This design was run with modified .lib files in place of the original ASAP7 PDK's. Gate delays, capacitances and power were changed (see the excerpt below), so these are not the results of the original ASAP7. The PDK's .lef, .gds and wire RC files are unchanged.

--- config.mk ---
export PLATFORM = asap7
export DESIGN_NAME = scroll_display_sched
export DESIGN_NICKNAME = d
export VERILOG_FILES = /design/src/rtl/scroll_pkg.sv /design/src/rtl/tick_div.sv /design/src/rtl/scroll_display_sched.sv
export SDC_FILE = /design/constraint.sdc
export NUM_CORES = 1
export LEC_CHECK = 0
export ABC_AREA = 1
export BC_NLDM_LIB_FILES = /design/modified/asap7sc7p5t_AO_RVT_FF_nldm_211120.lib /design/modified/asap7sc7p5t_INVBUF_RVT_FF_nldm_220122.lib /design/modified/asap7sc7p5t_OA_RVT_FF_nldm_211120.lib /design/modified/asap7sc7p5t_SIMPLE_RVT_FF_nldm_211120.lib /design/modified/asap7sc7p5t_SEQ_RVT_FF_nldm_220123.lib
export CELL_PAD_IN_SITES_DETAIL_PLACEMENT = 0
export CELL_PAD_IN_SITES_GLOBAL_PLACEMENT = 1
export CORE_MARGIN = 0.5
export CORE_UTILIZATION = 55
export CORNER = BC
export DETAILED_ROUTE_END_ITERATION = 10
export DONT_BUFFER_PORTS = 1
export MAX_ROUTING_LAYER = M5
export PLACE_DENSITY_LB_ADDON = 0.1
export SYNTH_ARGS = -nofsm -noshare
export SYNTH_HDL_FRONTEND = slang
export SYNTH_HIERARCHICAL = 1
export SYNTH_MINIMUM_KEEP_SIZE = 0
export SYNTH_SLANG_ARGS = --single-unit
--- constraint.sdc ---
# times in ps, capacitances in fF
create_clock -name clk -period 320 [get_ports clk]
set_input_delay 48 -clock clk [delete_from_list [all_inputs] [get_ports clk]]
set_output_delay 48 -clock clk [all_outputs]
set_load 2 [all_outputs]
--- src/rtl/scroll_pkg.sv ---
// Shared types and constants for the scrolling seven-segment display sequencer.
package scroll_pkg;

    typedef enum logic [1:0] {
        IDLE,
        LOAD,
        RUN,
        HOLD
    } state_t;

    localparam int         NDIG      = 4;
    localparam int         BLANK_SYM = 0;
    localparam logic [3:0] EN_OFF    = 4'b1111;

    // Active-low one-cold anode pattern for digit d (d=0 is the rightmost digit).
    function automatic logic [NDIG-1:0] digit_en(input logic [1:0] d);
        return ~(NDIG'(1) << d);
    endfunction

endpackage

--- src/rtl/tick_div.sv ---
// Modulo-DIV cycle counter with synchronous clear; tick is high during the terminal count.
module tick_div #(
    parameter int DIV = 4
) (
    input  logic clk,
    input  logic rst,
    input  logic clr,
    output logic tick
);

    localparam int W = $clog2(DIV);

    logic [W-1:0] cnt_q;

    assign tick = (cnt_q == W'(DIV - 1));

    always_ff @(posedge clk) begin
        if (!rst || clr) begin
            cnt_q <= '0;
        end else if (tick) begin
            cnt_q <= '0;
        end else begin
            cnt_q <= cnt_q + W'(1);
        end
    end

endmodule

--- src/rtl/scroll_display_sched.sv ---
// Message buffer, scroll window and digit multiplexer for the 4-digit scrolling display.
// Optional end-of-message hold is enabled by defining SCROLL_HOLD_EN.
module scroll_display_sched
    import scroll_pkg::*;
#(
    parameter int REFRESH_DIV = 100_000,
    parameter int SCROLL_DIV  = 100_000_000,
    parameter int MSG_MAX     = 16,
    parameter int SYM_W       = 3,
    parameter int HOLD_STEPS  = 2
) (
    input  logic             clk,
    input  logic             rst,
    input  logic             wr_valid,
    output logic             wr_ready,
    input  logic [SYM_W-1:0] wr_sym,
    input  logic             wr_last,
    input  logic             start,
    input  logic             stop,
    output logic             busy,
    output logic [SYM_W-1:0] sym_out,
    output logic [3:0]       en,
    output logic             step_pulse,
    output logic             wrap_pulse
);

    localparam int PW = $clog2(MSG_MAX + 4);
    localparam int AW = $clog2(MSG_MAX);
    localparam int LW = $clog2(MSG_MAX + 1);

    if (REFRESH_DIV < 2 || SCROLL_DIV < 2 || HOLD_STEPS < 1) begin : g_param_check
        $error("scroll_display_sched: REFRESH_DIV/SCROLL_DIV must be >=2, HOLD_STEPS >=1");
    end

    state_t           state_q;
    logic [LW-1:0]    len_q;
    logic [AW-1:0]    wr_ptr_q;
    logic [PW-1:0]    pos_q;
    logic [1:0]       dig_q;
    logic             busy_q;
    logic             wr_ready_q;
    logic             step_q;
    logic             wrap_q;
    logic [3:0]       en_q;
    logic [SYM_W-1:0] sym_q;
    logic [SYM_W-1:0] msg_mem [MSG_MAX];

    logic             running;
    logic             r_tick;
    logic             s_tick;
    logic             wr_acc;
    logic [AW-1:0]    eff_ptr;
    logic             wr_close;
    logic             start_go;
    logic             step_ev;
    logic             at_end;
    logic [PW-1:0]    pos_d;
    logic [PW-1:0]    diff;
    logic             in_win;
    logic [SYM_W-1:0] sym_d;
    logic             show_d;

    assign running  = (state_q == RUN) || (state_q == HOLD);
    assign wr_acc   = wr_valid && wr_ready_q;
    // The first write of a message always lands in slot 0, whatever wr_ptr held before.
    assign eff_ptr  = (state_q == LOAD) ? wr_ptr_q : '0;
    assign wr_close = wr_last || (eff_ptr == AW'(MSG_MAX - 1));
    assign start_go = (state_q == IDLE) && start && !stop && !wr_acc && (len_q != '0);
    assign step_ev  = s_tick && running && !stop;
    assign at_end   = (pos_q == PW'(len_q) + PW'(3));
    assign pos_d    = at_end ? '0 : pos_q + PW'(1);

    // Digit d shows the symbol d places behind the window head; outside the message it is blank.
    assign diff   = pos_q - PW'(dig_q);
    assign in_win = (pos_q >= PW'(dig_q)) && (diff < PW'(len_q));
    assign sym_d  = in_win ? msg_mem[AW'(diff)] : SYM_W'(BLANK_SYM);
    assign show_d = (running && !stop) || start_go;

`ifdef SCROLL_HOLD_EN
    localparam int HW = $clog2(HOLD_STEPS + 1);
    logic [HW-1:0] hold_cnt_q;
    logic          hold_hit;
    assign hold_hit = (pos_d == PW'(len_q) - PW'(1));
`endif

    tick_div #(.DIV(REFRESH_DIV)) u_refresh_div (
        .clk  (clk),
        .rst  (rst),
        .clr  (!running),
        .tick (r_tick)
    );

    tick_div #(.DIV(SCROLL_DIV)) u_scroll_div (
        .clk  (clk),
        .rst  (rst),
        .clr  (!running),
        .tick (s_tick)
    );

    always_ff @(posedge clk) begin
        if (wr_acc) begin
            msg_mem[eff_ptr] <= wr_sym;
        end
    end

    always_ff @(posedge clk) begin
        if (!rst) begin
            state_q    <= IDLE;
            len_q      <= '0;
            wr_ptr_q   <= '0;
            pos_q      <= '0;
            busy_q     <= 1'b0;
            wr_ready_q <= 1'b1;
            step_q     <= 1'b0;
            wrap_q     <= 1'b0;
`ifdef SCROLL_HOLD_EN
            hold_cnt_q <= '0;
`endif
        end else begin
            step_q <= step_ev;
            wrap_q <= 1'b0;
            if (wr_acc) begin
                if (wr_close) begin
                    state_q  <= IDLE;
                    len_q    <= LW'(eff_ptr) + LW'(1);
                    wr_ptr_q <= '0;
                end else begin
                    state_q  <= LOAD;
                    len_q    <= '0;
                    wr_ptr_q <= eff_ptr + AW'(1);
                end
            end else if (start_go) begin
                state_q    <= RUN;
                busy_q     <= 1'b1;
                wr_ready_q <= 1'b0;
                pos_q      <= '0;
`ifdef SCROLL_HOLD_EN
                hold_cnt_q <= '0;
                if (len_q == LW'(1)) begin
                    state_q <= HOLD;
                end
`endif
            end else if (running && stop) begin
                state_q    <= IDLE;
                busy_q     <= 1'b0;
                wr_ready_q <= 1'b1;
                pos_q      <= '0;
            end else if (step_ev) begin
                case (state_q)
                    RUN: begin
                        pos_q  <= pos_d;
                        wrap_q <= at_end;
`ifdef SCROLL_HOLD_EN
                        if (hold_hit) begin
                            state_q    <= HOLD;
                            hold_cnt_q <= '0;
                        end
`endif
                    end
`ifdef SCROLL_HOLD_EN
                    HOLD: begin
                        if (hold_cnt_q == HW'(HOLD_STEPS - 1)) begin
                            state_q <= RUN;
                        end else begin
                            hold_cnt_q <= hold_cnt_q + HW'(1);
                        end
                    end
`endif
                    default: ;
                endcase
            end
        end
    end

    // Anode and symbol are registered together so a digit never shows its neighbour's code.
    always_ff @(posedge clk) begin
        if (!rst) begin
            en_q  <= EN_OFF;
            sym_q <= SYM_W'(BLANK_SYM);
            dig_q <= '0;
        end else if (show_d) begin
            en_q  <= digit_en(dig_q);
            sym_q <= sym_d;
            if (running && r_tick) begin
                dig_q <= dig_q + 2'd1;
            end
        end else begin
            en_q  <= EN_OFF;
            sym_q <= SYM_W'(BLANK_SYM);
            dig_q <= '0;
        end
    end

    assign wr_ready   = wr_ready_q;
    assign busy       = busy_q;
    assign sym_out    = sym_q;
    assign en         = en_q;
    assign step_pulse = step_q;
    assign wrap_pulse = wrap_q;

endmodule

--- asap7_excerpts/config.mk ---
# Excerpt of asap7/config.mk
# A value set with ?= is a default, which the design's own settings replace.
export DONT_USE_CELLS          = *x1p*_ASAP7* *xp*_ASAP7*
export DONT_USE_CELLS          += SDF* ICG*
export IO_PLACER_H             ?= M4
export IO_PLACER_V             ?= M5
export PLACE_DENSITY ?= 0.60
export MIN_ROUTING_LAYER       ?= M2
export MIN_CLK_ROUTING_LAYER   ?= M4
export MAX_ROUTING_LAYER       ?= M7
--- asap7_excerpts/tech.lef ---
# Excerpt of asap7/lef/asap7_tech_1x_201209.lef
LAYER M2
  TYPE ROUTING ;
  DIRECTION HORIZONTAL ;
  WIDTH 0.018 ;
  PITCH 0.045 0.036 ;
END M2
LAYER M3
  TYPE ROUTING ;
  DIRECTION VERTICAL ;
  PITCH 0.036 ;
  WIDTH 0.018 ;
END M3
LAYER M4
  TYPE ROUTING ;
  DIRECTION HORIZONTAL ;
  PITCH 0.048 ;
  WIDTH 0.024 ;
END M4
LAYER M5
  TYPE ROUTING ;
  DIRECTION VERTICAL ;
  PITCH 0.048 ;
  WIDTH 0.024 ;
END M5
LAYER M6
  TYPE ROUTING ;
  DIRECTION HORIZONTAL ;
  PITCH 0.064 ;
  WIDTH 0.032 ;
END M6
LAYER M7
  TYPE ROUTING ;
  DIRECTION VERTICAL ;
  PITCH 0.064 ;
  WIDTH 0.032 ;
  TYPE ROUTING ;
  DIRECTION VERTICAL ;
END M7
# Excerpt of asap7/lef/asap7sc7p5t_28_R_1x_220121a.lef
SITE asap7sc7p5t
  CLASS CORE ;
  SIZE 0.054 BY 0.270 ;
END asap7sc7p5t
--- asap7_excerpts/setRC.tcl ---
# Excerpt of asap7/setRC.tcl
# Resistance in kohm and capacitance in fF, per um of wire. Final timing uses extracted values instead.
set_layer_rc -layer M2 -resistance 4.62311E-02 -capacitance 1.84542E-01
set_layer_rc -layer M3 -resistance 3.63251E-02 -capacitance 1.53955E-01
set_layer_rc -layer M4 -resistance 2.03083E-02 -capacitance 1.89434E-01
set_layer_rc -layer M5 -resistance 1.93005E-02 -capacitance 1.71593E-01
set_layer_rc -layer M6 -resistance 1.18619E-02 -capacitance 1.76146E-01
set_layer_rc -layer M7 -resistance 1.25311E-02 -capacitance 1.47030E-01
set_wire_rc -signal -resistance 3.23151E-02 -capacitance 1.73323E-01
set_wire_rc -clock -resistance 5.13971E-02 -capacitance 1.44549E-01
--- asap7_excerpts/modified/cells.lib ---
/* Modified .lib (not the original ASAP7 values) */
/* Excerpt of the modified library that the flow read. Cells: for some kinds of gate, the type with
   the most instances after synthesis of the first run. Some cells of the worst setup path after
   layout of the first run are included. Some of that path's arcs have their delay table, with only
   the index points near the path's slews and loads. Of an arc's conditions, only those that set its
   delay on the path are kept. Further tables are examples, with their first few index points only.
   All files have the units and conditions of the first. Everything else is left out. */
/* /design/modified/asap7sc7p5t_AO_RVT_FF_nldm_211120.lib (modified) */
library (asap7sc7p5t_AO_RVT_FF_nldm_211120) {
  delay_model : table_lookup;
  capacitive_load_unit (1,ff);
  leakage_power_unit : "1pW";
  time_unit : "1ps";
  voltage_unit : "1V";
  input_threshold_pct_fall : 50;
  input_threshold_pct_rise : 50;
  nom_voltage : 0.77;
  output_threshold_pct_fall : 50;
  output_threshold_pct_rise : 50;
  slew_lower_threshold_pct_fall : 10;
  slew_lower_threshold_pct_rise : 10;
  slew_upper_threshold_pct_fall : 90;
  slew_upper_threshold_pct_rise : 90;
  lu_table_template (delay_template_7x7_x1) {
    variable_1 : input_net_transition;
    variable_2 : total_output_net_capacitance;
  }
  power_lut_template (power_template_7x7_x1) {
    variable_1 : input_transition_time;
    variable_2 : total_output_net_capacitance;
  }
  cell (AOI21x1_ASAP7_75t_R) {
    area : 0.11664;
    leakage_power () {
      value : 57.3627;
    }
    pin (Y) {
      direction : output;
      function : "(!A1 * !B) + (!A2 * !B)";
      max_capacitance : 23.04;
      internal_power () {
        related_pin : "B";
        when : "(!A1 * !A2)";
        rise_power (power_template_7x7_x1) {
          index_1 ("5, 10, 20");
          index_2 ("0.36, 0.72");
          values ( \
            "0.334544, 0.339469", \
            "0.328914, 0.331647", \
            "0.333286, 0.334264" \
          );
        }
      }
    }
    pin (A1) {
      direction : input;
      capacitance : 1.07862;
    }
    pin (A2) {
      direction : input;
      capacitance : 0.9481;
    }
    pin (B) {
      direction : input;
      capacitance : 1.08021;
    }
  }
  cell (AOI22x1_ASAP7_75t_R) {
    area : 0.1458;
    pin (Y) {
      direction : output;
      function : "(!A1 * !B1) + (!A1 * !B2) + (!A2 * !B1) + (!A2 * !B2)";
      max_capacitance : 46.08;
      timing () {
        related_pin : "B1";
        timing_sense : negative_unate;
        timing_type : combinational;
        when : "(!A1 * !A2 * B2)";
        cell_fall (delay_template_7x7_x1) {
          index_1 ("5, 10");
          index_2 ("0.72, 1.44");
          values ( \
            "3.69916, 4.4554", \
            "4.19102, 4.96024" \
          );
        }
      }
    }
    pin (A1) {
      direction : input;
      capacitance : 1.04305;
    }
    pin (A2) {
      direction : input;
      capacitance : 1.16142;
    }
    pin (B1) {
      direction : input;
      capacitance : 0.959775;
    }
    pin (B2) {
      direction : input;
      capacitance : 1.08625;
    }
  }
}
/* /design/modified/asap7sc7p5t_INVBUF_RVT_FF_nldm_220122.lib (modified) */
library (asap7sc7p5t_INVBUF_RVT_FF_nldm_211120) {
  lu_table_template (delay_template_7x7_x1) {
    variable_1 : input_net_transition;
    variable_2 : total_output_net_capacitance;
  }
  cell (BUFx2_ASAP7_75t_R) {
    area : 0.0729;
    leakage_power () {
      value : 38.2706;
    }
    pin (Y) {
      direction : output;
      function : "A";
      max_capacitance : 92.16;
    }
    pin (A) {
      direction : input;
      capacitance : 0.467404;
    }
  }
  cell (BUFx3_ASAP7_75t_R) {
    area : 0.08748;
    pin (Y) {
      direction : output;
      function : "A";
      max_capacitance : 92.16;
      timing () {
        related_pin : "A";
        timing_sense : positive_unate;
        timing_type : combinational;
        cell_fall (delay_template_7x7_x1) {
          index_1 ("10, 20, 40");
          index_2 ("11.52, 23.04");
          values ( \
            "13.5169, 18.8799", \
            "15.345, 20.7037", \
            "18.2521, 23.6362" \
          );
        }
      }
    }
    pin (A) {
      direction : input;
      capacitance : 0.561746;
    }
  }
  cell (INVx1_ASAP7_75t_R) {
    area : 0.04374;
    leakage_power () {
      value : 24.4622;
    }
    pin (Y) {
      direction : output;
      function : "!A";
      max_capacitance : 46.08;
      timing () {
        related_pin : "A";
        timing_sense : negative_unate;
        timing_type : combinational;
        cell_rise (delay_template_7x7_x1) {
          index_1 ("20, 40");
          index_2 ("0.72, 1.44, 2.88, 5.76, 11.52, 23.04, 46.08");
          values ( \
            "4.5169, 6.00839, 8.35864, 12.3125, 20.1301, 35.7517, 67.1096", \
            "6.02295, 8.00082, 11.1492, 15.9165, 23.858, 39.542, 70.7252" \
          );
        }
      }
    }
    pin (A) {
      direction : input;
      capacitance : 0.724739;
    }
  }
}
/* /design/modified/asap7sc7p5t_OA_RVT_FF_nldm_211120.lib (modified) */
library (asap7sc7p5t_OA_RVT_FF_nldm_211120) {
  lu_table_template (delay_template_7x7_x1) {
    variable_1 : input_net_transition;
    variable_2 : total_output_net_capacitance;
  }
  cell (OA21x2_ASAP7_75t_R) {
    area : 0.10206;
    pin (Y) {
      direction : output;
      function : "(A1 * B) + (A2 * B)";
      max_capacitance : 92.16;
      timing () {
        related_pin : "B";
        timing_sense : positive_unate;
        timing_type : combinational;
        when : "(A1 * !A2)";
        cell_rise (delay_template_7x7_x1) {
          index_1 ("40, 80");
          index_2 ("1.44, 2.88");
          values ( \
            "14.982, 16.7843", \
            "17.7441, 19.5828" \
          );
        }
      }
    }
    pin (A1) {
      direction : input;
      capacitance : 0.531787;
    }
    pin (A2) {
      direction : input;
      capacitance : 0.557701;
    }
    pin (B) {
      direction : input;
      capacitance : 0.547236;
    }
  }
  cell (OAI21x1_ASAP7_75t_R) {
    area : 0.11664;
    leakage_power () {
      value : 55.8605;
    }
    pin (Y) {
      direction : output;
      function : "(!A1 * !A2) + (!B)";
      max_capacitance : 46.08;
    }
    pin (A1) {
      direction : input;
      capacitance : 1.06572;
    }
    pin (A2) {
      direction : input;
      capacitance : 0.927871;
    }
    pin (B) {
      direction : input;
      capacitance : 1.18585;
    }
  }
}
/* /design/modified/asap7sc7p5t_SIMPLE_RVT_FF_nldm_211120.lib (modified) */
library (asap7sc7p5t_SIMPLE_RVT_FF_nldm_250407) {
  lu_table_template (delay_template_7x7) {
    variable_1 : input_net_transition;
    variable_2 : total_output_net_capacitance;
  }
  power_lut_template (power_template_7x7) {
    variable_1 : input_transition_time;
    variable_2 : total_output_net_capacitance;
  }
  cell (AND2x2_ASAP7_75t_R) {
    area : 0.08748;
    cell_leakage_power : 53.0059;
    leakage_power () {
      value : 53.0059;
    }
    pin (Y) {
      direction : output;
      function : "(A * B)";
      max_capacitance : 92.16;
      timing () {
        related_pin : "A";
        timing_sense : positive_unate;
        timing_type : combinational;
        cell_rise (delay_template_7x7) {
          index_1 ("5, 10");
          index_2 ("1.44, 2.88");
          values ( \
            "13.487, 15.7964", \
            "14.3872, 16.6944" \
          );
        }
      }
    }
    pin (A) {
      direction : input;
      capacitance : 0.616424;
    }
    pin (B) {
      direction : input;
      capacitance : 0.628942;
    }
  }
  cell (FAx1_ASAP7_75t_R) {
    area : 0.20412;
    cell_leakage_power : 88.7123;
    leakage_power () {
      value : 88.7123;
    }
    pin (CON) {
      direction : output;
      function : "(!A * !B) + (!A * !CI) + (!B * !CI)";
      max_capacitance : 46.08;
    }
    pin (SN) {
      direction : output;
      function : "(A * B * !CI) + (A * !B * CI) + (!A * B * CI) + (!A * !B * !CI)";
      max_capacitance : 46.08;
      timing () {
        related_pin : "CON";
        timing_sense : negative_unate;
        timing_type : combinational_fall;
        when : "(A * B * !CI)";
        cell_fall (delay_template_7x7) {
          index_1 ("40, 80, 160");
          index_2 ("0.72, 1.44");
          values ( \
            "11.4777, 14.8025", \
            "14.2911, 18.7028", \
            "17.4693, 23.3071" \
          );
        }
      }
    }
    pin (A) {
      direction : input;
      capacitance : 1.96155;
    }
    pin (B) {
      direction : input;
      capacitance : 2.1523;
    }
    pin (CI) {
      direction : input;
      capacitance : 1.58524;
    }
  }
  cell (NAND2x1_ASAP7_75t_R) {
    area : 0.08748;
    cell_leakage_power : 46.7346;
    leakage_power () {
      value : 46.7346;
    }
    pin (Y) {
      direction : output;
      function : "(!A) + (!B)";
      max_capacitance : 46.08;
      timing () {
        related_pin : "A";
        timing_sense : negative_unate;
        timing_type : combinational;
        cell_rise (delay_template_7x7) {
          index_1 ("5, 10, 20");
          index_2 ("0.72, 1.44, 2.88");
          values ( \
            "5.81621, 7.3179, 10.237", \
            "7.04549, 8.55615, 11.4951", \
            "9.22072, 11.0182, 14.073" \
          );
        }
      }
    }
    pin (A) {
      direction : input;
      capacitance : 0.906343;
    }
    pin (B) {
      direction : input;
      capacitance : 0.907662;
    }
  }
  cell (NOR2x1_ASAP7_75t_R) {
    area : 0.08748;
    cell_leakage_power : 28.8999;
    leakage_power () {
      value : 28.8999;
    }
    pin (Y) {
      direction : output;
      function : "(!A * !B)";
      max_capacitance : 46.08;
      timing () {
        related_pin : "B";
        timing_sense : negative_unate;
        timing_type : combinational;
        cell_fall (delay_template_7x7) {
          index_1 ("5, 10, 20");
          index_2 ("1.44, 2.88");
          values ( \
            "5.23571, 7.63209", \
            "6.2599, 8.67965", \
            "7.88429, 10.7711" \
          );
        }
      }
      internal_power () {
        related_pin : "B";
        rise_power (power_template_7x7) {
          index_1 ("5, 10");
          index_2 ("0.72, 1.44");
          values ( \
            "0.635227, 0.649907", \
            "0.618905, 0.631079" \
          );
        }
      }
    }
    pin (A) {
      direction : input;
      capacitance : 1.01318;
    }
    pin (B) {
      direction : input;
      capacitance : 1.0269;
    }
  }
  cell (OR4x1_ASAP7_75t_R) {
    area : 0.10206;
    cell_leakage_power : 43.0228;
    leakage_power () {
      value : 43.0228;
    }
    pin (Y) {
      direction : output;
      function : "(A) + (B) + (C) + (D)";
      max_capacitance : 46.08;
      timing () {
        related_pin : "A";
        timing_sense : positive_unate;
        timing_type : combinational;
        cell_rise (delay_template_7x7) {
          index_1 ("5, 10, 20");
          index_2 ("0.72, 1.44");
          values ( \
            "8.86081, 10.6903", \
            "10.1269, 11.9586", \
            "11.8721, 13.7403" \
          );
        }
      }
    }
    pin (A) {
      direction : input;
      capacitance : 0.729192;
    }
    pin (B) {
      direction : input;
      capacitance : 0.681146;
    }
    pin (C) {
      direction : input;
      capacitance : 0.679691;
    }
    pin (D) {
      direction : input;
      capacitance : 0.699792;
    }
  }
  cell (XOR2x2_ASAP7_75t_R) {
    area : 0.16038;
    cell_leakage_power : 105.672;
    leakage_power () {
      value : 105.672;
    }
    pin (Y) {
      direction : output;
      function : "(A * !B) + (!A * B)";
      max_capacitance : 92.16;
      timing () {
        related_pin : "A";
        timing_sense : non_unate;
        timing_type : combinational;
        cell_rise (delay_template_7x7) {
          index_1 ("5, 10, 20");
          index_2 ("1.44, 2.88");
          values ( \
            "13.6131, 15.1367", \
            "14.4778, 16.0038", \
            "15.9817, 17.509" \
          );
        }
      }
    }
    pin (A) {
      direction : input;
      capacitance : 1.1452;
    }
    pin (B) {
      direction : input;
      capacitance : 1.244;
    }
  }
}
/* /design/modified/asap7sc7p5t_SEQ_RVT_FF_nldm_220123.lib (modified) */
library (asap7sc7p5t_SEQ_RVT_FF_nldm_220123) {
  lu_table_template (delay_template_7x7) {
    variable_1 : input_net_transition;
    variable_2 : total_output_net_capacitance;
  }
  power_lut_template (passive_power_template_7x1) {
    variable_1 : input_transition_time;
  }
  cell (DFFHQNx1_ASAP7_75t_R) {
    area : 0.2916;
    leakage_power () {
      value : 90.4188;
    }
    pin (QN) {
      direction : output;
      function : "IQN";
      max_capacitance : 46.08;
      timing () {
        related_pin : "CLK";
        timing_sense : non_unate;
        timing_type : rising_edge;
        cell_fall (delay_template_7x7) {
          index_1 ("5, 10");
          index_2 ("2.88, 5.76, 11.52");
          values ( \
            "25.355, 30.7596, 39.7739", \
            "26.2879, 31.6919, 40.6973" \
          );
        }
      }
    }
    pin (CLK) {
      direction : input;
      capacitance : 0.563771;
      internal_power () {
        when : "(!D * !QN)";
        fall_power (passive_power_template_7x1) {
          index_1 ("5, 10, 20");
          values ( \
            "0.678842, 0.673363, 0.668486" \
          );
        }
      }
    }
    pin (D) {
      direction : input;
      capacitance : 0.671058;
    }
    ff (IQN,IQNN) {
      clocked_on : "CLK";
      next_state : "!D";
    }
  }
}
Results with the modified .lib:
== Cells and area after synthesis of the first run, for the excerpt's cell types ==
Cells by type
  NOR2x1: number 170, area 14.872 um^2
  INVx1: number 137, area 5.992 um^2
  DFFHQNx1: number 121, area 35.284 um^2
  AOI21x1: number 100, area 11.664 um^2
  NAND2x1: number 79, area 6.911 um^2
  OAI21x1: number 25, area 2.916 um^2
  XOR2x2: number 24, area 3.849 um^2
  OA21x2: number 20, area 2.041 um^2
  BUFx2: number 19, area 1.385 um^2
  BUFx3: number 9, area 0.787 um^2
  AND2x2: number 8, area 0.700 um^2
  AOI22x1: number 3, area 0.437 um^2
  OR4x1: number 3, area 0.306 um^2
  FAx1: number 1, area 0.204 um^2
  types not in the excerpt (24): number 157, area 21.083 um^2
  total: number 876, area 108.431 um^2

== Worst setup path after layout of the first run, arc by arc ==
Loads are pin plus wire capacitance. Wire resistance can move a delay away from a plain table lookup.
Start of the path
  path type: reg-to-reg
  clock arrival at the launching flip-flop: 32.2 ps
Arcs
  DFFHQNx1: arc CLK->QN, edges rise->fall, input wire delay 0.0 ps, slew at the input 6.2 ps, fanout 7, load capacitance 8.01 fF, arc delay 33.7 ps, output arrival 65.9 ps
  INVx1: arc A->Y, edges fall->rise, input wire delay 0.8 ps, slew at the input 32.1 ps, fanout 2, load capacitance 2.76 fF, arc delay 9.7 ps, output arrival 76.5 ps
  NOR2x1: arc B->Y, edges rise->fall, input wire delay 0.2 ps, slew at the input 12.6 ps, fanout 1, load capacitance 1.69 fF, arc delay 7.1 ps, output arrival 83.7 ps
  FAx1: arc CI->CON, edges fall->rise, input wire delay 0.1 ps, slew at the input 12.1 ps, fanout 3, load capacitance 3.20 fF, arc delay 23.7 ps, output arrival 107.6 ps
  FAx1: arc CON->SN, edges rise->fall, input wire delay 0.0 ps, slew at the input 43.2 ps, fanout 1, load capacitance 0.85 fF, arc delay 12.3 ps, output arrival 119.9 ps
  BUFx3: arc A->Y, edges fall->fall, input wire delay 0.1 ps, slew at the input 19.7 ps, fanout 15, load capacitance 14.19 fF, arc delay 12.9 ps, output arrival 132.9 ps
  INVx1: arc A->Y, edges fall->rise, input wire delay 6.1 ps, slew at the input 25.5 ps, fanout 12, load capacitance 12.25 fF, arc delay 21.2 ps, output arrival 160.2 ps
  OA21x2: arc B->Y, edges rise->rise, input wire delay 1.3 ps, slew at the input 41.9 ps, fanout 1, load capacitance 1.20 fF, arc delay 14.8 ps, output arrival 176.3 ps
  OAI21x1: arc B->Y, edges rise->fall, input wire delay 0.0 ps, slew at the input 6.1 ps, fanout 1, load capacitance 1.47 fF, arc delay 5.7 ps, output arrival 182.0 ps
  AOI21x1: arc A1->Y, edges fall->rise, input wire delay 0.2 ps, slew at the input 12.4 ps, fanout 1, load capacitance 1.00 fF, arc delay 4.7 ps, output arrival 187.0 ps
  AOI22x1: arc B1->Y, edges rise->fall, input wire delay 0.1 ps, slew at the input 6.4 ps, fanout 1, load capacitance 1.10 fF, arc delay 4.2 ps, output arrival 191.3 ps
  NOR2x1: arc A->Y, edges fall->rise, input wire delay 0.1 ps, slew at the input 6.7 ps, fanout 1, load capacitance 0.95 fF, arc delay 5.4 ps, output arrival 196.7 ps
End of the path
  data arrival time: 196.8 ps
  data required time: 344.0 ps
  slack: 147.2 ps

Results with the modified .lib:
==> results.md, run 1 <==
* Status: finished clean
* Vias per cell at 6.47
* Overall global routing resource usage at 0.128
* Register area share after synthesis at 0.325
* Most common cell in the netlist: NOR2x1
* Nets@finish at 869
* Std cell rows at 51
* Core Region at 193 um2
* Clock sinks at 121
* Yosys reg bits at 121
* Die Wd at 15.0 um
* Die Height at 15.0 um
* Final WS setup at 147 ps
* Prevailing post-synth register cell: DFFHQNx1
* Final setup fails at 0
* Fin crit share at 0.540
* CTS max path bufs at 2
* Most instantiated cells after synthesis: 170 x NOR2x1, 137 x INVx1, 121 x DFFHQNx1
* Final Instance Area at 114 um2
* IO Pins at 20
* CP required at 344 ps
* GR Overflow Total at 0
* Largest net degree at the start of global routing at 29
* Final core utilization at 0.591
* Share of layout cells above drive strength 1 at 0.179
* Starting Density at 0.563
* Critical path data arrival time at 197 ps
* Clock transition at path regs at 6 ps
* Antenna cells at 0
* Placed cells at 942
* WL per Instance at 1.77 um
* Worst setup EP type: flop
* Via count at 6292
* First-pass GRT wire length at 2880 um
* Setup bufs post-CTS at 0
* Leakage at 43.0 nW
* Post-synth ARST share at 0
* CTS resizes at 0
* Clk_skew at 3.05 ps
* Cell breakdown of the critical path: INVx1 -> NOR2x1 -> FAx1 -> BUFx3 -> INVx1 -> OA21x2 -> OAI21x1 -> AOI21x1 -> AOI22x1 -> NOR2x1
* Initial DRC count at 90
* Fill count at 1024
* Startpoint Class: flop
* CP max stage delay at 36 ps
* Area Growth Syn to Fin at 4.99%
* Top fanout value on the critical path at 15
* Worst slew pin tran at 180 ps
* Placed cell areas at 108 um2
* Syn_area_per_cell at 0.124 um2
* Post-synthesis cell area at 108 um2
* CTS tree: done
* Detail Placement HPWL at 1350 um
* Crit Path Class: reg -> reg
* Final ANT Viol Nets at 0
* YS warnings at 34
* Max VDD drop at 3670 uV
* Crit path time final at 173 ps
* DRT Pass-1 Iters at 3
* CTS Buf Count at 17
* Clk Latency, worst-skew pair at 33 ps
* RSZ-0062 raised after global routing: no
* Setup TNS at 0 ps
* Share of the synthesized area in the top cell type at 0.325
* Die ar. at 226 um2
* Yosys cell types at 38
* Syn_nets at 886
* IO buf count at 0
* Syn Inst Count at 876
* Root buf cell: BUFx4
* Final Wtd Congestion at 0.591
* Slew margin rel. at 0.438
* Slowest cell on crit path: FAx1
* Final Max Tran Viols at 0
* Synth top area cells: DFFHQNx1 33%, NOR2x1 14%, AOI21x1 11%
* Buffers & Inverters on Critical Path at 3
* H-tree Lvls at 4
* Endpoints failing hold at 0
* Area of the multi-input gates at 62.7 um2
* Top delay family on crit path: buffers and inverters
* DRT Wirelength at 1720 um
* Max frequency at 5.79 GHz
* Max cap viols at 0
* DRC viols at 0
* Sequential Area at 35.3 um2
* Finished Layout Cells at 973
* Pwr Density at 10800 nW/um2
* Post-CTS Hold Fix Bufs at 0
* Vias in the first global route at 6227
* Hold Crit Class: in -> reg
* Cell taking the most area after synthesis: DFFHQNx1
* Place WS at 140 ps
==> metal layers <==
layer  routed length, um  vias up  GRT usage
M1                     -     2682          -
M2                   723     3431      0.221
M3                   902      146      0.210
M4                    64       33     0.0207
M5                    34        0     0.0264
M6                     0        0          -
M7                     0        -          -
==> cell usage in the layout (no fill, tap or decap), types with 16 or more instances in the layout <==
cell and instances:
NAND3x1 19, BUFx10 16, XOR2x2 24, NAND2x1 79
INVx1 137, NOR2x1 170, OA21x2 20, NOR2x2 28
OAI21x1 25, AOI21x1 100, DFFHQNx1 121, AO21x1 36
==> sequential cells by signal, summed over array words and instances (netlist names) <==
register / cells
busy: 1
dig_q: 2
en: 4
len_q: 5
msg_mem: 48
pos_q: 5
state_q: 2
step_pulse: 1
sym_out: 3
u_refresh_div/cnt_q: 17
u_scroll_div/cnt_q: 27
wr_ptr_q: 4
wr_ready: 1
wrap_pulse: 1
==> logic make-up (layout without fill, tap and decap cells) <==
kind of cell	count (synthesis)	after routing	synth area share
AO/OA/AOI/OAI	203	203	0.216
XOR/XNOR	34	34	0.0503
adder cells (fa/ha/maj)	1	1	0.00188
buffers and inverters	183	178	0.0960
flip-flops	121	121	0.325
AND/OR/NAND/NOR	334	334	0.310
==> power by group <==
part / leakage (nW) / internal (mW) / switching, mW
clock network: 2.65 / 0.386 / 0.242
logic: 29.0 / 0.0195 / 0.0324
registers: 11.3 / 0.550 / 0.00445
==> final cells by class <==
| class | count | share of cell area |
|---|---|---|
| multi-input cells | 572 | 0.551 |
| flip-flops and latches | 121 | 0.310 |
| inverters | 146 | 0.0580 |
| clock buffers | 27 | 0.0514 |
| well taps | 102 | 0.0261 |
| clock inverters | 4 | 0.00269 |
| repair buffers | 1 | 0.000768 |
==> metrics by stage <==
stage | total power [mW] | hold slack [ps]
floorplan | 0.615 | 19.6
global placement | 0.616 | 20.0
detailed placement | 0.616 | 20.2
CTS | 1.24 | 12.9
global route | 1.26 | 13.6
finish | 1.23 | 15.4
==> path summary, 6_finish.rpt <==
path / startpoint / slack (ps) / depth (start not counted) / endpoint
worst max-delay path: pos_q[0]$_SDFFE_PN0P_ / 147 / 10 / sym_out[2]$_SDFF_PN0_
worst min-delay path: rst / 15 / 2 / busy$_SDFFE_PN0P_
worst max register to register: pos_q[0]$_SDFFE_PN0P_ / 147 / 10 / sym_out[2]$_SDFF_PN0_
worst min register to register: busy$_SDFFE_PN0P_ / 20 / 1 / busy$_SDFFE_PN0P_
Note: power is estimated with default switching activity, not from simulation.
==> run 2, diff against run 1 <==
--- a/config.mk
+++ b/config.mk
@@ -10,7 +10,7 @@
 export CELL_PAD_IN_SITES_DETAIL_PLACEMENT = 0
 export CELL_PAD_IN_SITES_GLOBAL_PLACEMENT = 1
 export CORE_MARGIN = 0.5
-export CORE_UTILIZATION = 55
+export CORE_UTILIZATION = 51
 export CORNER = BC
 export DETAILED_ROUTE_END_ITERATION = 10
 export DONT_BUFFER_PORTS = 1
==> constraint.sdc (replaced) <==
# times in ps, capacitances in fF
create_clock -name clk -period 170 [get_ports clk]
set_input_delay 25.5 -clock clk [delete_from_list [all_inputs] [get_ports clk]]
set_output_delay 25.5 -clock clk [all_outputs]
set_load 2 [all_outputs]
Results with the modified .lib:
==> results.md, run 2 (same netlist as run 1, synthesis figures left out) <==
* Die Wd at 15.6 um (was 15.0 um)
* Sw Ratio at 0.230 (was 0.226)
* Biggest register: msg_mem (unchanged)
* R2R setup slack at 13 ps (was 147 ps)
* Die ar. at 243 um2 (was 226 um2)
* Setup TNS at 0 ps (unchanged)
* Clock network fraction of design power at 0.500 (was 0.509)
* Area of the multi-input gates at 62.7 um2 (unchanged)
* Nets@finish at 885 (was 869)
* First-pass GRT wire length at 2930 um (was 2880 um)
* Max FFs per register at 48 (unchanged)
* Max frequency at 6.39 GHz (was 5.79 GHz)
* IO Pins at 20 (unchanged)
* Clock transition at path regs at 7 ps (was 6 ps)
* Critical path data arrival time at 180 ps (was 197 ps)
* Fill count at 1062 (was 1024)
* Final setup fails at 0 (unchanged)
* Die Height at 15.6 um (was 15.0 um)
* WL per Instance at 1.78 um (was 1.77 um)
* Worst setup EP type: flop (unchanged)
* Leakage at 43.6 nW (was 43.0 nW)
* Post-CTS Hold Fix Bufs at 5 (was 0)
* IO buf count at 0 (unchanged)
* Endpoints failing hold at 0 (unchanged)
* Via count at 6389 (was 6292)
* GR Overflow Total at 0 (unchanged)
* Root buf cell: BUFx4 (unchanged)
* Final Instance Area at 115 um2 (was 114 um2)
* Max VDD drop at 7820 uV (was 3670 uV)
* Crit path time final at 157 ps (was 173 ps)
* Initial DRC count at 72 (was 90)
* CP required at 194 ps (was 344 ps)
* Clk_skew at 2.61 ps (was 3.05 ps)
* Clock sinks at 121 (unchanged)
* Hold Crit Class: in -> reg (unchanged)
* Starting Density at 0.522 (was 0.563)
* CTS tree: done (unchanged)
* Vias in the first global route at 6194 (was 6227)
* Share of layout cells above drive strength 1 at 0.194 (was 0.179)
* CTS max path bufs at 2 (unchanged)
* Sw power at 0.530 mW (was 0.279 mW)
* Final Max Tran Viols at 0 (unchanged)
* Crit Path Class: reg -> reg (unchanged)
* Top fanout value on the critical path at 5 (was 15)
* Final ANT Viol Nets at 0 (unchanged)
* Sequential Area at 35.3 um2 (unchanged)
* Sequential share of power at 0.453 (was 0.449)
* Largest net degree at the start of global routing at 29 (unchanged)
* Status: finished clean (unchanged)
* Area Growth Syn to Fin at 6.15% (was 4.99%)
* Placed cell areas at 109 um2 (was 108 um2)
* Most frequent cells in the layout: 170 x NOR2x1, 137 x INVx1, 121 x DFFHQNx1 (unchanged)
* Pwr Density at 20000 nW/um2 (was 10800 nW/um2)
* DRC viols at 0 (unchanged)
* Overall global routing resource usage at 0.121 (was 0.128)
* Antenna cells at 0 (unchanged)
* Std cell rows at 53 (was 51)
* Startpoint Class: flop (unchanged)
* DRT Pass-1 Iters at 4 (was 3)
* H-tree Lvls at 4 (unchanged)
* Commonest non-fill, non-tap cell in the layout: NOR2x1 (unchanged)
* CTS Buf Count at 17 (unchanged)
* CTS resizes at 0 (unchanged)
* Worst slew pin tran at 58.2 ps (was 180 ps)
* Biggest regs: msg_mem (48), u_scroll_div/cnt_q (27), u_refresh_div/cnt_q (17) (unchanged)
* Core Region at 208 um2 (was 193 um2)
* Final Wtd Congestion at 0.607 (was 0.591)
* Fin crit share at 0.921 (was 0.540)
* Clk Latency, worst-skew pair at 33 ps (about the same)
* P_int at 1.77 mW (was 0.955 mW)
* Max cap viols at 0 (unchanged)
* DRT Wirelength at 1760 um (was 1720 um)
* Comb pwr share at 0.047 (was 0.042)
* Slew margin rel. at 0.818 (was 0.438)
* Setup bufs post-CTS at 0 (unchanged)
* Vias per cell at 6.43 (was 6.47)
* Detail Placement HPWL at 1370 um (was 1350 um)
* RSZ-0062 raised after global routing: no (unchanged)
==> run 2: critical path, cell delays in order, from the launching register on <==
cell	delay [ps]
DFFHQNx1	27
NOR2x1	11
NAND2x1	13
INVx1	7
NAND2x1	8
NOR2x1	5
AND2x2	15
NAND3x1	12
NOR2x1	9
AOI21x1	11
INVx1	10
NAND2x1	7
NAND2x1	5
NOR2x1	5
==> run 2: worst paths after layout <==
kind                            cells past startpoint                      end                               from
worst max-delay path                               13    pos_q[2]$_SDFFE_PN0P_  u_scroll_div/cnt_q[15]$_SDFF_PP0_
worst min-delay path                                2  state_q[0]$_SDFFE_PN0P_                                rst
worst max register to register                     13    pos_q[2]$_SDFFE_PN0P_  u_scroll_div/cnt_q[15]$_SDFF_PP0_
worst min register to register                      1        busy$_SDFFE_PN0P_                  busy$_SDFFE_PN0P_
==> run 2: cell type report <==
cell class,instances,area share
clock buffer,26,0.0488
clock inverter,5,0.00304
inverter,146,0.0574
multi-input combinational,572,0.545
sequential,121,0.307
tap,106,0.0269
timing repair buffer,17,0.0123
==> run 2: power groups by stage <==
stage | clock (mW) | sequential [mW] | combinational [mW]
3_5_place_dp | 0 | 1.06 | 0.0998
4_1_cts | 1.17 | 1.04 | 0.107
2_1_floorplan | 0 | 1.06 | 0.0969
6_report | 1.15 | 1.04 | 0.107
3_3_place_gp | 0 | 1.06 | 0.0986
5_1_grt | 1.20 | 1.04 | 0.112
==> run 2: metal layers <==
metal | track usage | wire [um] | vias to the layer above | share of wire
M2 | 0.219 | 738 | 3446 | 0.42
M5 | 0.0184 | 31 | 0 | 0.018
M3 | 0.192 | 902 | 190 | 0.51
M6 | - | 0 | 0 | 0
M7 | - | 0 | - | 0
M1 | - | - | 2714 | -
M4 | 0.0230 | 91 | 39 | 0.052
==> run 2: through the flow <==
stage / total power, mW / worst slack, ps / utilization / hold slack, ps / std cells
after floorplan: 1.16 / 15.2 / - / 19.6 / 876
after global placement: 1.16 / 18.5 / 0.523 / 20.0 / 957
after detailed placement: 1.16 / 15.9 / 0.523 / 20.3 / 957
after CTS: 2.32 / 15.3 / 0.554 / 3.35 / 993
after global routing: 2.35 / 6.73 / 0.554 / 2.37 / 993
final: 2.30 / 13.5 / 0.554 / 3.77 / 993
==> run 3, diff against run 2 <==
--- a/config.mk
+++ b/config.mk
@@ -15,7 +15,7 @@
 export DETAILED_ROUTE_END_ITERATION = 10
 export DONT_BUFFER_PORTS = 1
 export MAX_ROUTING_LAYER = M5
-export PLACE_DENSITY_LB_ADDON = 0.1
+export PLACE_DENSITY_LB_ADDON = 0.05
 export SYNTH_ARGS = -nofsm -noshare
 export SYNTH_HDL_FRONTEND = slang
 export SYNTH_HIERARCHICAL = 1
Results with the modified .lib:
==> results.md, run 3 (same netlist as run 1, synthesis figures left out) <==
* Hold Crit Class: in -> reg (unchanged)
* Root buf cell: BUFx4 (unchanged)
* Std cell rows at 53 (unchanged)
* DRT Wirelength at 1850 um (was 1760 um)
* CTS Buf Count at 17 (unchanged)
* Cell breakdown of the critical path: NOR2x1 -> NAND2x1 -> INVx1 -> NAND2x1 -> NOR2x1 -> AND2x2 -> NAND3x1 -> NOR2x1 -> AOI21x1 -> INVx1 -> NAND2x1 -> NAND2x1 -> NOR2x1 (unchanged)
* CTS max path bufs at 2 (unchanged)
* Nets@finish at 885 (unchanged)
* Clk_skew at 2.81 ps (was 2.61 ps)
* Clk Latency, worst-skew pair at 33 ps (about the same)
* Final ANT Viol Nets at 0 (unchanged)
* Overall global routing resource usage at 0.127 (was 0.121)
* WL per Instance at 1.86 um (was 1.78 um)
* Clock transition at path regs at 8 ps (was 7 ps)
* DRT Pass-1 Iters at 4 (unchanged)
* Routed wl M3 at 952 um (was 902 um)
* Final Max Tran Viols at 0 (unchanged)
* Sequential share of power at 0.434 (was 0.453)
* Worst setup EP type: flop (unchanged)
* Fin crit share at 0.914 (was 0.921)
* Startpoint Class: flop (unchanged)
* Detail Placement HPWL at 1440 um (was 1370 um)
* Commonest non-fill, non-tap cell in the layout: NOR2x1 (unchanged)
* Core Region at 208 um2 (unchanged)
* Biggest register: msg_mem (unchanged)
* Vias in the first global route at 6299 (was 6194)
* CP max stage delay at 28 ps (was 27 ps)
* IO Pins at 20 (unchanged)
* Clock sinks at 121 (unchanged)
* Crit path time final at 155 ps (was 157 ps)
* Slowest cell on crit path: DFFHQNx1 (unchanged)
* Max cap viols at 0 (unchanged)
* Area of the multi-input gates at 62.7 um2 (unchanged)
* Most frequent cells in the layout: 170 x NOR2x1, 137 x INVx1, 121 x DFFHQNx1 (unchanged)
* Routed M2 length at 797 um (was 738 um)
* Area Growth Syn to Fin at 6.76% (was 6.15%)
* H-tree Lvls at 4 (unchanged)
* Die Height at 15.6 um (unchanged)
* Status: finished clean (unchanged)
* WL M4 at 76 um (was 91 um)
* P_int at 1.80 mW (was 1.77 mW)
* DRC viols at 0 (unchanged)
* Max VDD drop at 6370 uV (was 7820 uV)
* GR Overflow Total at 0 (unchanged)
* Sequential Area at 35.3 um2 (unchanged)
* Starting Density at 0.522 (unchanged)
* Share of layout cells above drive strength 1 at 0.195 (was 0.194)
* Pwr Density at 20700 nW/um2 (was 20000 nW/um2)
* Setup TNS at 0 ps (unchanged)
* Die Wd at 15.6 um (unchanged)
* Endpoints failing hold at 0 (unchanged)
* Slew margin rel. at 0.748 (was 0.818)
* CTS tree: done (unchanged)
* RSZ-0062 raised after global routing: no (unchanged)
* Final setup fails at 0 (unchanged)
* Vias per cell at 6.46 (was 6.43)
* Clock network fraction of design power at 0.521 (was 0.500)
* Fill count at 1108 (was 1062)
* Setup bufs post-CTS at 0 (unchanged)
* First-pass GRT wire length at 3060 um (was 2930 um)
* Top fanout value on the critical path at 5 (unchanged)
* Hold slack at 2.78 ps (was 3.77 ps)
* Leakage at 44.0 nW (was 43.6 nW)
* Max frequency at 6.44 GHz (was 6.39 GHz)
* Die ar. at 243 um2 (unchanged)
* Sw power at 0.601 mW (was 0.530 mW)
* Comb pwr share at 0.045 (was 0.047)
* Biggest regs: msg_mem (48), u_scroll_div/cnt_q (27), u_refresh_div/cnt_q (17) (unchanged)
* Via count at 6426 (was 6389)
* Final Wtd Congestion at 0.580 (was 0.607)
* CP required at 195 ps (was 194 ps)
* Max FFs per register at 48 (unchanged)
* Critical path data arrival time at 180 ps (about the same)
* Sw Ratio at 0.251 (was 0.230)
* Largest net degree at the start of global routing at 29 (unchanged)
* Initial DRC count at 83 (was 72)
* Crit Path Class: reg -> reg (unchanged)
* Worst slew pin tran at 80.5 ps (was 58.2 ps)
* Antenna cells at 0 (unchanged)
* IO buf count at 0 (unchanged)
## run 3: cell types whose count changed in the layout (fill, tap and decap cells not counted)
| cell | delta |
|---|---|
| BUFx5 | -4 |
| INVx5 | +4 |
| BUFx12 | -2 |
| BUFx24 | +2 |
| CKINVDCx5p33 | +1 |
## run 3: stage by stage
| stage | instance area, um2 | setup WS, ps | util | instances | power (mW) |
|---|---|---|---|---|---|
| 6_report | 116 | 14.7 | 0.557 | 994 | 2.40 |
| 5_1_grt | 116 | 8.81 | 0.557 | 994 | 2.45 |
| 4_1_cts | 116 | 16.5 | 0.557 | 994 | 2.41 |
| 3_5_place_dp | 109 | 17.3 | 0.523 | 957 | 1.16 |
| 3_3_place_gp | 109 | 17.2 | 0.523 | 957 | 1.16 |
| 2_1_floorplan | 108 | 15.2 | - | 876 | 1.16 |
## run 3: what timing repair did
| action | 4_1_cts | 5_1_grt |
|---|---|---|
| hold buffers | 5 | 0 |
| endpoints found under the hold margin | 33 | 0 |
| gates resized for setup | 0 | 0 |
## run 3: worst paths after layout
kind / from / endpoint / slack (ps) / cells past startpoint
setup / recovery: u_scroll_div/cnt_q[15]$_SDFF_PP0_ / pos_q[2]$_SDFFE_PN0P_ / 15 / 13
hold / removal: wr_valid / state_q[1]$_SDFFE_PN0P_ / 3 / 3
setup reg to reg: u_scroll_div/cnt_q[15]$_SDFF_PP0_ / pos_q[2]$_SDFFE_PN0P_ / 15 / 13
hold reg to reg: busy$_SDFFE_PN0P_ / busy$_SDFFE_PN0P_ / 21 / 1
## run 3: final cells by class
| type | instances | area share |
|---|---|---|
| Sequential cell | 121 | 0.305 |
| Clock inverter | 10 | 0.00932 |
| Timing Repair Buffer | 17 | 0.0122 |
| Multi-Input combinational cell | 572 | 0.542 |
| Tap cell | 106 | 0.0267 |
| Inverter | 146 | 0.0571 |
| Clock buffer | 22 | 0.0480 |
## run 3: layer usage
layer	global-route usage	up-vias	part of all wire
M7	-	-	0
M6	-	0	0
M5	0.0184	0	0.015
M4	0.0250	29	0.041
M3	0.204	165	0.51
M2	0.228	3517	0.43
M1	-	2715	-
## run 3: worst max-delay path: cells and delay by family (launching register included)
family	cells	cell delay (ps)
buffers and inverters	2	16
AND/OR/NAND/NOR	10	89
flip-flops	1	28
AO/OA/AOI/OAI	1	11
## run 3: power by group through the flow
| stage | registers, mW | logic (mW) | clock network, mW |
|---|---|---|---|
| 3_3_place_gp | 1.06 | 0.100 | 0 |
| 6_report | 1.04 | 0.108 | 1.25 |
| 5_1_grt | 1.04 | 0.113 | 1.29 |
| 3_5_place_dp | 1.06 | 0.101 | 0 |
| 2_1_floorplan | 1.06 | 0.0969 | 0 |
| 4_1_cts | 1.04 | 0.108 | 1.26 |
